### src/rtl/instr_fanout_queue.sv
// ============================================================================
// instr_fanout_queue
// ----------------------------------------------------------------------------
// Purpose:
//   Clocked, parametrised instruction buffer that replaces the old single-word
//   asynchronous instruction register. Incoming instruction words are held in
//   a DEPTH-entry circular FIFO. The head word is broadcast to N_CONS
//   consumers (decode, ALU and memory stages by default). The head is retired
//   only once every consumer has acknowledged it. This is the clocked
//   equivalent of a Muller C-element join across all consumers.
//
//   Bubble words (opcode field all zero) are accepted from the producer but
//   never stored, so they cost the producer one handshake and nothing else.
//
// Parameters:
//   WIDTH   - instruction word width in bits
//   DEPTH   - FIFO entries; must be a power of two and at least 2
//   N_CONS  - number of consumers that must acknowledge each word (1..8)
//   OPC_MSB - MSB of the opcode field used for bubble detection
//   OPC_LSB - LSB of the opcode field (OPC_LSB <= OPC_MSB < WIDTH)
//
// Ports:
//   clk         in   rising-edge clock
//   rst_n       in   asynchronous active-low reset
//   in_valid    in   producer offers in_data this cycle
//   in_data     in   instruction word [WIDTH]
//   in_ready    out  queue can accept a word this cycle
//   out_valid   out  head word is present on out_data
//   out_data    out  head word [WIDTH], zero when the queue is empty
//   cons_ack    in   per-consumer acknowledge of the head [N_CONS]
//   ack_pending out  consumers that have not yet acknowledged the head
//   count       out  number of stored words [clog2(DEPTH)+1]
//   flush       in   synchronous discard of all contents
// ============================================================================
module instr_fanout_queue #(
    parameter int WIDTH   = 16,
    parameter int DEPTH   = 4,
    parameter int N_CONS  = 3,
    parameter int OPC_MSB = 15,
    parameter int OPC_LSB = 14
) (
    input  logic                     clk,
    input  logic                     rst_n,
    input  logic                     in_valid,
    input  logic [WIDTH-1:0]         in_data,
    output logic                     in_ready,
    output logic                     out_valid,
    output logic [WIDTH-1:0]         out_data,
    input  logic [N_CONS-1:0]        cons_ack,
    output logic [N_CONS-1:0]        ack_pending,
    output logic [$clog2(DEPTH):0]   count,
    input  logic                     flush
);

    localparam int AW = $clog2(DEPTH);
    localparam int CW = AW + 1;
    localparam logic [CW-1:0] DEPTH_C = CW'(DEPTH);

    logic [WIDTH-1:0]  mem [DEPTH];
    logic [AW-1:0]     wr_ptr;
    logic [AW-1:0]     rd_ptr;
    logic [N_CONS-1:0] done;

    logic has_room;
    logic det;
    logic push;
    logic pop;
    logic all_done;

    // Handshake and retirement decisions, all derived from registered state
    // plus the current inputs. in_ready deliberately ignores a pop happening
    // in the same cycle: a full queue never passes a word straight through,
    // which keeps in_ready free of any path from cons_ack.
    // A word is stored only when its opcode field is non-zero; a bubble still
    // completes the producer handshake but never touches memory or count.
    // The join fires when every consumer has either acked earlier (done) or
    // is acking right now (cons_ack). Flush overrides both push and pop.
    always_comb begin
        has_room = (count < DEPTH_C);
        in_ready = has_room & ~flush;
        det      = |in_data[OPC_MSB:OPC_LSB];
        push     = in_valid & in_ready & det;
        out_valid = (count != '0);
        all_done = &(done | cons_ack);
        pop      = out_valid & all_done & ~flush;
    end

    // Head presentation. The data bus is forced to zero when empty so that
    // stale memory contents never leak to the consumers, and the pending mask
    // is only meaningful while a head word exists.
    always_comb begin
        out_data    = out_valid ? mem[rd_ptr] : '0;
        ack_pending = out_valid ? ~done : '0;
    end

    // Storage array. It has no reset: every read is qualified by out_valid,
    // which is derived from count, so uninitialised entries are never seen.
    always_ff @(posedge clk) begin
        if (push) begin
            mem[wr_ptr] <= in_data;
        end
    end

    // Pointer and occupancy bookkeeping. Pointers are AW bits wide so they
    // wrap modulo DEPTH for free (DEPTH is a power of two). A simultaneous
    // store and retire leaves count unchanged; a retire alongside a bubble
    // simply decrements, because the bubble never raises push.
    always_ff @(posedge clk or negedge rst_n) begin
        if (!rst_n) begin
            wr_ptr <= '0;
            rd_ptr <= '0;
            count  <= '0;
        end else if (flush) begin
            wr_ptr <= '0;
            rd_ptr <= '0;
            count  <= '0;
        end else begin
            if (push) begin
                wr_ptr <= wr_ptr + AW'(1);
            end
            if (pop) begin
                rd_ptr <= rd_ptr + AW'(1);
            end
            case ({push, pop})
                2'b10:   count <= count + CW'(1);
                2'b01:   count <= count - CW'(1);
                default: count <= count;
            endcase
        end
    end

    // Per-consumer acknowledge accumulator for the current head. Acks seen
    // while the queue is empty are dropped so an early pulse cannot pre-credit
    // a word that has not arrived yet. OR-ing means a repeated ack from a
    // consumer that already acked is harmless. The mask clears on retirement
    // so the next head starts with every consumer pending.
    always_ff @(posedge clk or negedge rst_n) begin
        if (!rst_n) begin
            done <= '0;
        end else if (flush) begin
            done <= '0;
        end else if (pop) begin
            done <= '0;
        end else if (out_valid) begin
            done <= done | cons_ack;
        end
    end

endmodule
### config.mk
export PLATFORM = asap7
export DESIGN_NAME = instr_fanout_queue
export DESIGN_NICKNAME = d
export VERILOG_FILES = /design/src/rtl/instr_fanout_queue.sv
export SDC_FILE = /design/constraint.sdc
export NUM_CORES = 1
export LEC_CHECK = 0
export BUFFER_PORTS_ARGS = -buffer_cell BUFx2_ASAP7_75t_R
export CAP_MARGIN = 20
export CORE_MARGIN = 1.5
export CORE_UTILIZATION = 30
export CORNER = TC
export CTS_CLUSTER_SIZE = 24
export DETAILED_ROUTE_END_ITERATION = 8
export SYNTH_ARGS = -nofsm -noshare
export SYNTH_HDL_FRONTEND = slang
export SYNTH_SLANG_ARGS = --single-unit
### constraint.sdc
# times in ps, capacitances in fF
create_clock -name clk -period 425 [get_ports clk]
set_input_delay 63.75 -clock clk [delete_from_list [all_inputs] [get_ports clk]]
set_output_delay 63.75 -clock clk [all_outputs]
set_load 1 [all_outputs]
==> parameters.txt, run 1 <==
Parameter                              Value

Global routing
  Vias in the first global route ... 3172
  Total congestion overflow ... 0
  Tot GR Track Use ... roughly 4.6%
  M4 Use GR ... between 2 and 2.5%
  Busiest metal layer after global routing ... M2
  Largest net degree at the start of global routing ... between 60 and 70
  M2 routing resource usage after global routing ... ~11%
  Wire length of the first global-routing pass ... 1570 um
  Global-route M3 utilization ... under 10%

Timing
  Setup_tns ... 0 ps
  Relative slew slack ... just under 50%
  RSZ-0062 raised after global routing ... false
  Worst Slack Setup Final ... 44.1 ps
  Number of hold violations in the final report ... 0
  Clock period minus worst slack ... around 380 ps
  Transition time at the pin with the least slew margin ... around 160 ps
  Max Clk Rate ... ~2600 MHz
  Fraction of the cycle the final worst path needs ... 89.6%
  Max Slew Vio Count ... 0
  Maximum clock skew at final layout ... roughly 3.3 ps
  Endpoints failing setup ... 0

Pwr
  Psw ... between 0.0002 and 0.00025 W
  PwrDens ... 12000 nW/um2
  Clock Power Share ... 18.7%
  Relative contribution of sequential cells to total power ... roughly 51%
  Cell internal power dissipation ... 0.000489 W
  Max rail drop VDD ... 2.56 mV
  Leakage power figure ... 47.1 nW
  Relative contribution of combinational cells to total power ... 30.2%
  Net switching share of the total power ... approximately 29%

Synthesis
  Adder and majority cell fraction of the synthesized area ... less than 1%
  Share of synthesized area occupied by flip-flops and latches ... 43.6%
  Library cell occupying the most area in the post-synthesis netlist ... DFFHQNx1_ASAP7_75t_R
  Synthesized-area fraction occupied by ao, oa, aoi and oai cells ... approximately 25%
  Xor/xnor share of the synthesized area ... 0.963%
  Gate count of the mapped netlist ... between 400 and 500
  Per-instance average area after synthesis ... ~0.13 um2
  Most instantiated flip-flop cell in the synthesis netlist ... DFFHQNx1_ASAP7_75t_R
  Top cells by area, synth ... DFFHQNx1_ASAP7_75t_R (36%), AO21x1_ASAP7_75t_R (8.8%), NAND2x1_ASAP7_75t_R (8.7%), NOR2x1_ASAP7_75t_R (8.5%), OA211x2_ASAP7_75t_R (7.7%)
  FFs w/ async S/R, synth ... 13.5%
  Proportion of netlist area held by the largest area contributor ... a little over a third
  Ys Warns ... 1
  Syn Std Cell Area ... 51.5 um2
  Dominant cell by count in the synthesized netlist ... DFFHQNx1_ASAP7_75t_R
  Ranking of synthesized cells by instance count ... DFFHQNx1_ASAP7_75t_R (64), AO21x1_ASAP7_75t_R (52), NAND2x1_ASAP7_75t_R (51)
  FF+latch count, synth ... between 70 and 80
  Dominant combinational cell family by area after synthesis ... compound AO/OA/AOI/OAI gates
  Distinct cell type count of the synthesized netlist ... 30
  Simple-gate area share of the yosys netlist ... about 22%

Clock tree
  Later-pin clock latency in the skew report ... ~62 ps
  CTS tree ... done
  TritonCTS Buffers ... 9
  Post-CTS setup buffer count ... 0
  Clock slew at reported path FFs ... between 20 and 25 ps
  Total number of clock tree sinks ... 74
  Number of buffers on the longest clock path ... 2
  Root cell of the clock tree ... BUFx4_ASAP7_75t_R
  H-Tree Depth ... 3

Worst setup path
  Reg-to-reg critical path startpoint ... count[2]
  Startpoint kind of the worst setup timing path ... flop
  Data arrival time at the worst-slack endpoint ... between 300 and 400 ps
  Start point of the critical path ... count[2]
  Endpoint of the worst-slack reg-to-reg timing path ... count[2]
  Endpoint type of the worst setup path ... output pin
  End point of the critical path ... out_data[6]
  FF-to-FF setup slack ... ~91 ps
  Setup CP Type ... flop to output pin
  Critical path peak fanout ... 20
  Data required time at the worst endpoint ... ~360 ps
  Path depth of the worst reg2reg path ... 8

Floorplan
  Vertical die dimension ... 16.1 um
  Chip width ... between 15 and 20 um
  Die Outline Area ... 259 um2
  Number of rows in the core area ... 48
  # IOs ... between 40 and 50
  Starting density of the core ... a little under a third
  Area of the core region ... around 170 um2

Place
  Cell count after placement ... 532
  Weighted congestion at the end of routability-driven global placement ... between 0.5 and 0.6
  Worst slack at placement ... approximately 75 ps
  Total placed instance area ... 56.3 um2
  Input/output buffers ... 46
  DP HPWL ... 632 um

Drt
  Detailed router's first-iteration violation count ... between 60 and 70
  Vias after detailed routing ... around 3400
  Initial DRT Pass Iterations ... 4
  Drc violations ... 0
  Antenna Violating Nets Remaining ... 0
  Routed Wire Length ... roughly 970 um
  Vias/cell ... ~6
  Detailed-route wire length per cell ... about 1.8 um

Hold path
  Type of the most critical hold path ... input port to async pin

Layout
  Final non-filler cell area ... about 58 um2
  Synth-to-layout area growth ... 12.7%
  Share of layout cells above drive strength 1 ... between 30% and 40%
  Antenna fix cells ... 0
  Final-stage net count ... between 400 and 500
  Non-filler instance count after layout ... ~550

Job
  Number of max-cap violations ... 0

Outcome
  Result of the run ... finished clean
[how the worst min path moves through the flow]
stage	to	startpoint	slack (ps)	depth (start not counted)
2_1_floorplan	count[0]	rst_n	43	0
3_3_place_gp	mem[2][6]	mem[2][6]	66	2
3_5_place_dp	mem[2][7]	mem[2][7]	66	2
4_1_cts	wr_ptr[0]	rst_n	11	2
5_1_grt	count[0]	rst_n	10	2
6_report	count[0]	rst_n	12	2
[cells by family (layout without fill, tap and decap cells)]
kind of cell | after synthesis | count (layout)
compound gates | 125 | 125
xor+xnor | 3 | 3
fa+ha+maj | 1 | 1
buf+inv | 73 | 114
flops | 74 | 74
other cells | 1 | 10
simple gates | 126 | 126
[metal layers]
layer	part of all wire [%]	wire length [um]
M7	0	0
M6	0	0
M3	45	436
M4	8.5	82
M5	3.2	31
M2	43	418
[power groups by stage]
stage	sequential [W]	clock, W	combinational (W)
2_1_floorplan	0.000359	0	0.000182
3_3_place_gp	0.000363	0	0.000208
3_5_place_dp	0.000363	0	0.000210
4_1_cts	0.000355	0.000133	0.000212
5_1_grt	0.000359	0.000138	0.000223
6_report	0.000354	0.000129	0.000210
[flip-flops by register name, indices dropped and copies added, names as in the netlist]
signal  flops
done        3
wr_ptr      2
mem        64
rd_ptr      2
count       3
[metrics by stage]
stage	util (%)	power, W	hold slack [ps]
finish	34.2	0.000693	11.8
floorplan	-	0.000541	42.6
detailed placement	33.3	0.000573	66.3
global placement	33.3	0.000571	66.1
CTS	34.2	0.000699	11.0
global route	34.2	0.000720	10.4
[layout by cell type, fill, tap and decap left out, drive strengths merged, types with 2 or more instances in the layout]
cell type / instances
DFFHQN: 64
BUF: 64
AO21: 52
NAND2: 51
NOR2: 50
INV: 50
OA211: 34
OA21: 32
DFFASRHQN: 10
TIEHI: 10
AND2: 9
AND3: 9
OAI21: 4
OR3: 3
XNOR2: 3
AO221: 2
[critical path, cell delays in order (launching register included)]
cell and delay [ps]:
DFFASRHQNx1_ASAP7_75t_R 75, AND3x2_ASAP7_75t_R 46, INVx1_ASAP7_75t_R 65, OA21x2_ASAP7_75t_R 42, BUFx2_ASAP7_75t_R 20
[cell type report]
cell class              count  area, um2
flip-flops and latches     74       22.5
multi-input cells         255       24.7
repair buffers             51       3.89
clock buffers              13       1.34
tie cells                  10      0.437
inverters                  47       2.07
well taps                  96       2.80
fillers                   815        111
clock inverters             3      0.262
[timing repair]
item                      4_1_cts  5_1_grt
gates resized for setup         0        0
hold buffers                    1        0
hold endpoints to repair       10        0
Power figures use the tool's default switching activity.
==> run 2, diff against run 1 <==
==> constraint.sdc (replaced) <==
# times in ps, capacitances in fF
create_clock -name clk -period 310 [get_ports clk]
set_input_delay 46.5 -clock clk [delete_from_list [all_inputs] [get_ports clk]]
set_output_delay 46.5 -clock clk [all_outputs]
set_load 1 [all_outputs]
==> parameters.txt, run 2 (synthesis results as in run 1) <==
Parameter                              Value

Clock tree
  TritonCTS Buffers ... 9 (unchanged)
  Clock slew at reported path FFs ... 26 ps (+4 ps)
  Root cell of the clock tree ... BUFx4_ASAP7_75t_R
  Total number of clock tree sinks ... 74 (unchanged)
  Number of buffers on the longest clock path ... 2 (unchanged)
  Later-pin clock latency in the skew report ... 64 ps (+2 ps)
  H-Tree Depth ... 3 (unchanged)
  CTS tree ... done

Global routing
  Largest net degree at the start of global routing ... 36 (-47%)
  Wire length of the first global-routing pass ... 1590 um (+1.3%)
  Tot GR Track Use ... 4.80% (+0.16 points)
  Total congestion overflow ... 0 (unchanged)
  Vias in the first global route ... 3199 (+0.85%)

Drt
  Drc violations ... 0 (unchanged)
  Top Metal Used ... M5
  Wire length on M4 ... 70 um (-15%)
  Detailed-route wire length per cell ... 1.78 um (+0.80%)
  M2 routed wirelength after detailed routing ... 449 um (+7.4%)
  Routed Wire Length ... 1010 um (+3.9%)
  Vias after detailed routing ... 3476 (+2.7%)
  Antenna Violating Nets Remaining ... 0 (unchanged)
  Initial DRT Pass Iterations ... 4 (unchanged)
  Vias/cell ... 6.14 (-0.43%)
  Total M3 wirelength after detailed routing ... 450 um (+3.2%)
  Detailed router's first-iteration violation count ... 81 (+31%)

Worst setup path
  Startpoint kind of the worst setup timing path ... flop
  Endpoint type of the worst setup path ... output pin
  Setup CP Type ... flop to output pin
  Data required time at the worst endpoint ... 264 ps (-98 ps)
  Critical path peak fanout ... 35 (+75%)
  Data arrival time at the worst-slack endpoint ... 271 ps (-46 ps)

Timing
  Fraction of the cycle the final worst path needs ... 102%
  Clock period minus worst slack ... 318 ps
  Max Clk Rate ... ~3100 MHz
  Transition time at the pin with the least slew margin ... 82.5 ps (-79.3 ps)
  Maximum clock skew at final layout ... 3.79 ps (+0.437 ps)
  Endpoints failing setup ... 16 (+16)
  Hold slack final ... 3.87 ps (-7.90 ps)
  RSZ-0062 raised after global routing ... true
  Relative slew slack ... 74.2% (+25 points)
  Setup_tns ... -81.9 ps (-81.9 ps)
  Number of hold violations in the final report ... 0 (unchanged)
  Worst Slack Setup Final ... -7.58 ps (-51.6 ps)
  Max Slew Vio Count ... 0 (unchanged)

Layout
  Final-stage net count ... 489 (+3.6%)
  Max FFs per register ... 64 (unchanged)
  Registers with the most flip-flops ... mem (64), count (3), done (3)
  Most common cell after layout, fill and taps aside ... DFFHQNx1_ASAP7_75t_R
  Largest Register ... mem
  Share of layout cells above drive strength 1 ... 36.4% (+3.3 points)
  Commonest non-fill, non-tap cells in the layout ... DFFHQNx1_ASAP7_75t_R (64), AO21x1_ASAP7_75t_R (52), NOR2x1_ASAP7_75t_R (50), NAND2x1_ASAP7_75t_R (50), BUFx2_ASAP7_75t_R (50)
  Antenna fix cells ... 0 (unchanged)
  Filler cells ... 820 (+0.61%)
  Synth-to-layout area growth ... 19.0%
  Non-filler instance count after layout ... 566 (+3.1%)
  Final non-filler cell area ... 61.3 um2 (+5.6%)

Place
  Weighted congestion at the end of routability-driven global placement ... 0.521 (-5.4%)
  Total placed instance area ... 57.1 um2 (+1.4%)
  DP HPWL ... 687 um (+8.8%)
  Input/output buffers ... 46 (unchanged)
  Cell count after placement ... 541 (+1.7%)

Floorplan
  Chip width ... 16.1 um (unchanged)
  Starting density of the core ... 30.4% (unchanged)
  # IOs ... 47 (unchanged)
  Number of rows in the core area ... 48 (unchanged)
  Area of the core region ... 169 um2 (unchanged)
  Die Outline Area ... 259 um2 (unchanged)
  Vertical die dimension ... 16.1 um (unchanged)

Outcome
  Violated checks ... setup timing
  Result of the run ... finished, violations left

Pwr
  PwrDens ... 17800 nW/um2 (+49%)
  Max rail drop VDD ... 3.88 mV (+51%)
  Leakage power figure ... 53.2 nW (+13%)

Job
  Number of max-cap violations ... 0 (unchanged)

Hold path
  Type of the most critical hold path ... input port to flop
## run 2: per-layer routing
layer	track usage (%)	vias to the layer above
M1	-	1430
M2	11.2	1867
M3	8.67	147
M4	1.82	32
M5	1.94	0
M6	0	0
M7	0	-
## run 2: worst paths after layout
kind | from | depth (start not counted) | to | slack [ps]
min in group asynchronous | rst_n | 3 | done[2] | 8
worst min register to register | mem[2][7] | 2 | mem[2][7] | 66
worst min-delay path | in_data[9] | 2 | mem[1][9] | 4
max in group asynchronous | rst_n | 3 | wr_ptr[0] | 283
worst max register to register | count[2] | 9 | count[2] | 16
worst max-delay path | rd_ptr[0] | 5 | out_data[8] | -8
## run 2: worst max-delay path, stage by stage, from the launching register on
cell and delay, ps:
DFFASRHQNx1_ASAP7_75t_R 69, BUFx10_ASAP7_75t_R 40, NAND2x1_ASAP7_75t_R 12, OA211x2_ASAP7_75t_R 36, OA21x2_ASAP7_75t_R 24, BUFx2_ASAP7_75t_R 19
## run 2: power by group
| part | switching [W] | internal, W |
|---|---|---|
| sequential | 0.0000662 | 0.000419 |
| combinational | 0.000118 | 0.000187 |
| clock | 0.000108 | 0.000188 |
| total | 0.000293 | 0.000795 |
## run 2: final cells by class
type / count / area (um2) / share of cell area, %
Clock buffer: 14 / 2.78 / 4.55
Clock inverter: 2 / 0.146 / 0.238
Inverter: 47 / 2.13 / 3.48
Multi-Input combinational cell: 255 / 24.8 / 40.5
Sequential cell: 74 / 22.5 / 36.7
Tap cell: 96 / 2.80 / 4.57
Tie cell: 10 / 0.437 / 0.714
Timing Repair Buffer: 68 / 5.69 / 9.28
## run 2: timing repair
action,in CTS,in global routing
gates resized for setup,9,8
pin swaps,0,1
gates cloned,1,0
hold endpoints to repair,10,4
setup buffers,2,2
endpoints found under the setup margin,19,19
hold buffers,2,2
## run 2: through the flow
stage | setup slack (ps) | total power [W] | util [%]
floorplan | 6.18 | 0.000742 | -
global placement | 27.5 | 0.000788 | 33.7
detailed placement | 25.3 | 0.000792 | 33.7
CTS | -8.25 | 0.00109 | 35.8
global route | -17.1 | 0.00113 | 36.2
finish | -7.58 | 0.00109 | 36.2
==> run 3, diff against run 2 <==
--- a/config.mk
+++ b/config.mk
@@ -12,6 +12,7 @@
 export CORNER = TC
 export CTS_CLUSTER_SIZE = 24
 export DETAILED_ROUTE_END_ITERATION = 8
+export MAX_ROUTING_LAYER = M5
 export SYNTH_ARGS = -nofsm -noshare
 export SYNTH_HDL_FRONTEND = slang
 export SYNTH_SLANG_ARGS = --single-unit
==> parameters.txt, run 3 (synthesis results as in run 1) <==
Parameter                              Value

Worst setup path
  Cell with the largest stage delay on the worst path ... DFFASRHQNx1_ASAP7_75t_R
  Critical path peak fanout ... 35 (unchanged)
  Data required time at the worst endpoint ... 264 ps (about the same)
  Startpoint kind of the worst setup timing path ... flop
  FF-to-FF setup slack ... 11 ps (-5 ps)
  Path depth of the worst reg2reg path ... 8 (-1)
  Data arrival time at the worst-slack endpoint ... 271 ps (about the same)
  Peak per-stage delay on the critical path ... 69 ps (about the same)
  Critical path, cell by cell ... BUFx10 > NAND2x1 > OA211x2 > OA21x2 > BUFx2
  Endpoint type of the worst setup path ... output pin
  Reg-to-reg critical path startpoint ... count[1]
  Number of buffers and inverters on the critical path ... 2 (unchanged)
  Top cell family by delay on the critical path ... flip-flops
  Setup CP Type ... flop to output pin
  Endpoint of the worst-slack reg-to-reg timing path ... count[2]

Drt
  Routed Wire Length ... 1010 um (about the same)
  Detailed router's first-iteration violation count ... 65 (-20%)
  Vias/cell ... 6.10 (-0.68%)
  Vias after detailed routing ... 3434 (-1.2%)
  Initial DRT Pass Iterations ... 4 (unchanged)
  Detailed-route wire length per cell ... 1.79 um (+0.63%)
  Antenna Violating Nets Remaining ... 0 (unchanged)
  Drc violations ... 0 (unchanged)

Layout
  Largest Register ... mem
  Synth-to-layout area growth ... 16.5%
  Final-stage net count ... 486 (-0.61%)
  Antenna fix cells ... 0 (unchanged)
  Commonest non-fill, non-tap cells in the layout ... DFFHQNx1_ASAP7_75t_R (64), AO21x1_ASAP7_75t_R (52), NOR2x1_ASAP7_75t_R (50), NAND2x1_ASAP7_75t_R (50), BUFx2_ASAP7_75t_R (49)
  Non-filler instance count after layout ... 563 (-0.53%)
  Share of layout cells above drive strength 1 ... 36.0% (-0.41 points)
  Most common cell after layout, fill and taps aside ... DFFHQNx1_ASAP7_75t_R
  Max FFs per register ... 64 (unchanged)
  Filler cells ... 826 (+0.73%)
  Finished Core Util ... 35.4% (-0.74 points)
  Registers with the most flip-flops ... mem (64), count (3), done (3)

Clock tree
  Root cell of the clock tree ... BUFx4_ASAP7_75t_R
  TritonCTS Buffers ... 9 (unchanged)
  Clock slew at reported path FFs ... 26 ps (about the same)
  Later-pin clock latency in the skew report ... 64 ps (about the same)
  CTS tree ... done
  Total number of clock tree sinks ... 74 (unchanged)
  Number of buffers on the longest clock path ... 2 (unchanged)
  H-Tree Depth ... 3 (unchanged)

Place
  Weighted congestion at the end of routability-driven global placement ... 0.548 (+5.3%)
  Worst slack at placement ... 23.2 ps (-2.11 ps)
  Cell count after placement ... 541 (unchanged)
  DP HPWL ... 693 um (+0.84%)
  Input/output buffers ... 46 (unchanged)

Floorplan
  Chip width ... 16.1 um (unchanged)
  Number of rows in the core area ... 48 (unchanged)
  Die Outline Area ... 259 um2 (unchanged)
  Area of the core region ... 169 um2 (unchanged)
  Vertical die dimension ... 16.1 um (unchanged)
  Starting density of the core ... 30.4% (unchanged)
  # IOs ... 47 (unchanged)

Global routing
  Largest net degree at the start of global routing ... 36 (unchanged)
  Tot GR Track Use ... 6.25% (+1.4 points)
  Total congestion overflow ... 0 (unchanged)
  Vias in the first global route ... 3235 (+1.1%)
  Wire length of the first global-routing pass ... 1580 um (-0.25%)

Pwr
  Relative contribution of sequential cells to total power ... 48.4% (+3.8 points)
  Max rail drop VDD ... 3.17 mV (-18%)
  PwrDens ... 16700 nW/um2 (-5.8%)
  Relative contribution of combinational cells to total power ... 29.9% (+1.8 points)
  Psw ... 0.000291 W (-0.66%)
  Leakage power figure ... 50.8 nW (-4.5%)
  Net switching share of the total power ... 29.0% (+2.1 points)
  Clock Power Share ... 21.7% (-5.6 points)
  Cell internal power dissipation ... 0.000713 W (-10%)
  Overall power after layout ... 0.00100 W (-7.7%)

Hold path
  Worst hold path cell count ... 2 (unchanged)
  Endpoint with the worst hold slack ... mem[1][11]
  Type of the most critical hold path ... input port to flop
  Hold wc startpoint ... in_data[11]

Outcome
  Result of the run ... finished, violations left
  Violated checks ... setup timing

Timing
  Relative slew slack ... 73.8% (-0.43 points)
  Number of hold violations in the final report ... 0 (unchanged)
  Clock period minus worst slack ... 317 ps (-0.365 ps)
  Fraction of the cycle the final worst path needs ... 102% (-0.12 points)
  Max Slew Vio Count ... 0 (unchanged)
  Max Clk Rate ... 3150 MHz (+0.11%)
  Worst Slack Setup Final ... -7.22 ps (+0.365 ps)
  Transition time at the pin with the least slew margin ... 83.9 ps (+1.39 ps)
  RSZ-0062 raised after global routing ... true
  Endpoints failing setup ... 16 (unchanged)
  Maximum clock skew at final layout ... 4.21 ps (+0.422 ps)

Job
  Number of max-cap violations ... 0 (unchanged)
-- run 3: changes by cell type in the layout (fill, tap and decap cells not counted) --
| cell | change |
|---|---|
| BUFx10_ASAP7_75t_R | +1 |
| AND3x2_ASAP7_75t_R | -1 |
| INVx2_ASAP7_75t_R | +2 |
| BUFx2_ASAP7_75t_R | -1 |
| INVx3_ASAP7_75t_R | -2 |
| BUFx24_ASAP7_75t_R | -3 |
| INVx5_ASAP7_75t_R | +2 |
| BUFx3_ASAP7_75t_R | +1 |
| AND3x4_ASAP7_75t_R | +1 |
| BUFx6f_ASAP7_75t_R | -3 |
-- run 3: layout make-up --
type	count	area [um2]	share of cell area, %
clock inverters	4	0.350	0.583
repair buffers	65	5.26	8.77
inverters	47	2.10	3.50
well taps	96	2.80	4.67
flip-flops and latches	74	22.5	37.4
tie cells	10	0.437	0.729
multi-input cells	255	24.9	41.5
clock buffers	12	1.68	2.79
-- run 3: routing by layer --
layer | vias to the layer above | GRT usage [%] | wire [um]
M2 | 1837 | 10.8 | 440
M1 | 1424 | - | -
M4 | 39 | 1.95 | 78
M7 | - | - | 0
M3 | 134 | 8.67 | 446
M5 | 0 | 2.20 | 40
M6 | 0 | - | 0
-- run 3: worst register-to-register path, stage delays in order, from the launching register on --
cell	delay, ps
DFFASRHQNx1_ASAP7_75t_R	67
AND3x4_ASAP7_75t_R	38
AO221x2_ASAP7_75t_R	44
NOR3x1_ASAP7_75t_R	24
AND2x2_ASAP7_75t_R	27
FAx1_ASAP7_75t_R	21
INVx1_ASAP7_75t_R	17
OA211x2_ASAP7_75t_R	28
AO221x1_ASAP7_75t_R	20
-- run 3: power groups by stage --
stage / clock network, W / registers [W] / logic (W)
2_1_floorplan: 0 / 0.000492 / 0.000250
3_3_place_gp: 0 / 0.000496 / 0.000291
3_5_place_dp: 0 / 0.000498 / 0.000294
4_1_cts: 0.000222 / 0.000486 / 0.000297
5_1_grt: 0.000232 / 0.000492 / 0.000318
6_report: 0.000218 / 0.000486 / 0.000300
-- run 3: metrics by stage --
stage	setup TNS [ps]	hold slack (ps)	area [um2]
after global routing	-253	0.360	60.0
after detailed placement	0	51.0	57.1
after global placement	0	50.1	57.1
after floorplan	0	25.3	51.9
after CTS	-94.9	2.08	59.4
final	-80.0	4.00	60.0
-- run 3: timing repair --
| action | in CTS | in global routing |
|---|---|---|
| hold buffers | 2 | 1 |
| setup endpoints to repair | 19 | 17 |
| cloned | 0 | 0 |
| pin swaps | 0 | 1 |
| setup buffers | 0 | 4 |
| resized for setup | 6 | 2 |
| endpoints found under the hold margin | 10 | 2 |
-- run 3: worst max-delay path by stage --
stage,from,end,cells after the start
6_report,rd_ptr[0],out_data[8],5
5_1_grt,rd_ptr[0],out_data[9],5
4_1_cts,rd_ptr[0],out_data[5],5
3_5_place_dp,count[0],count[2],8
3_3_place_gp,count[0],count[2],8
2_1_floorplan,count[2],count[2],8
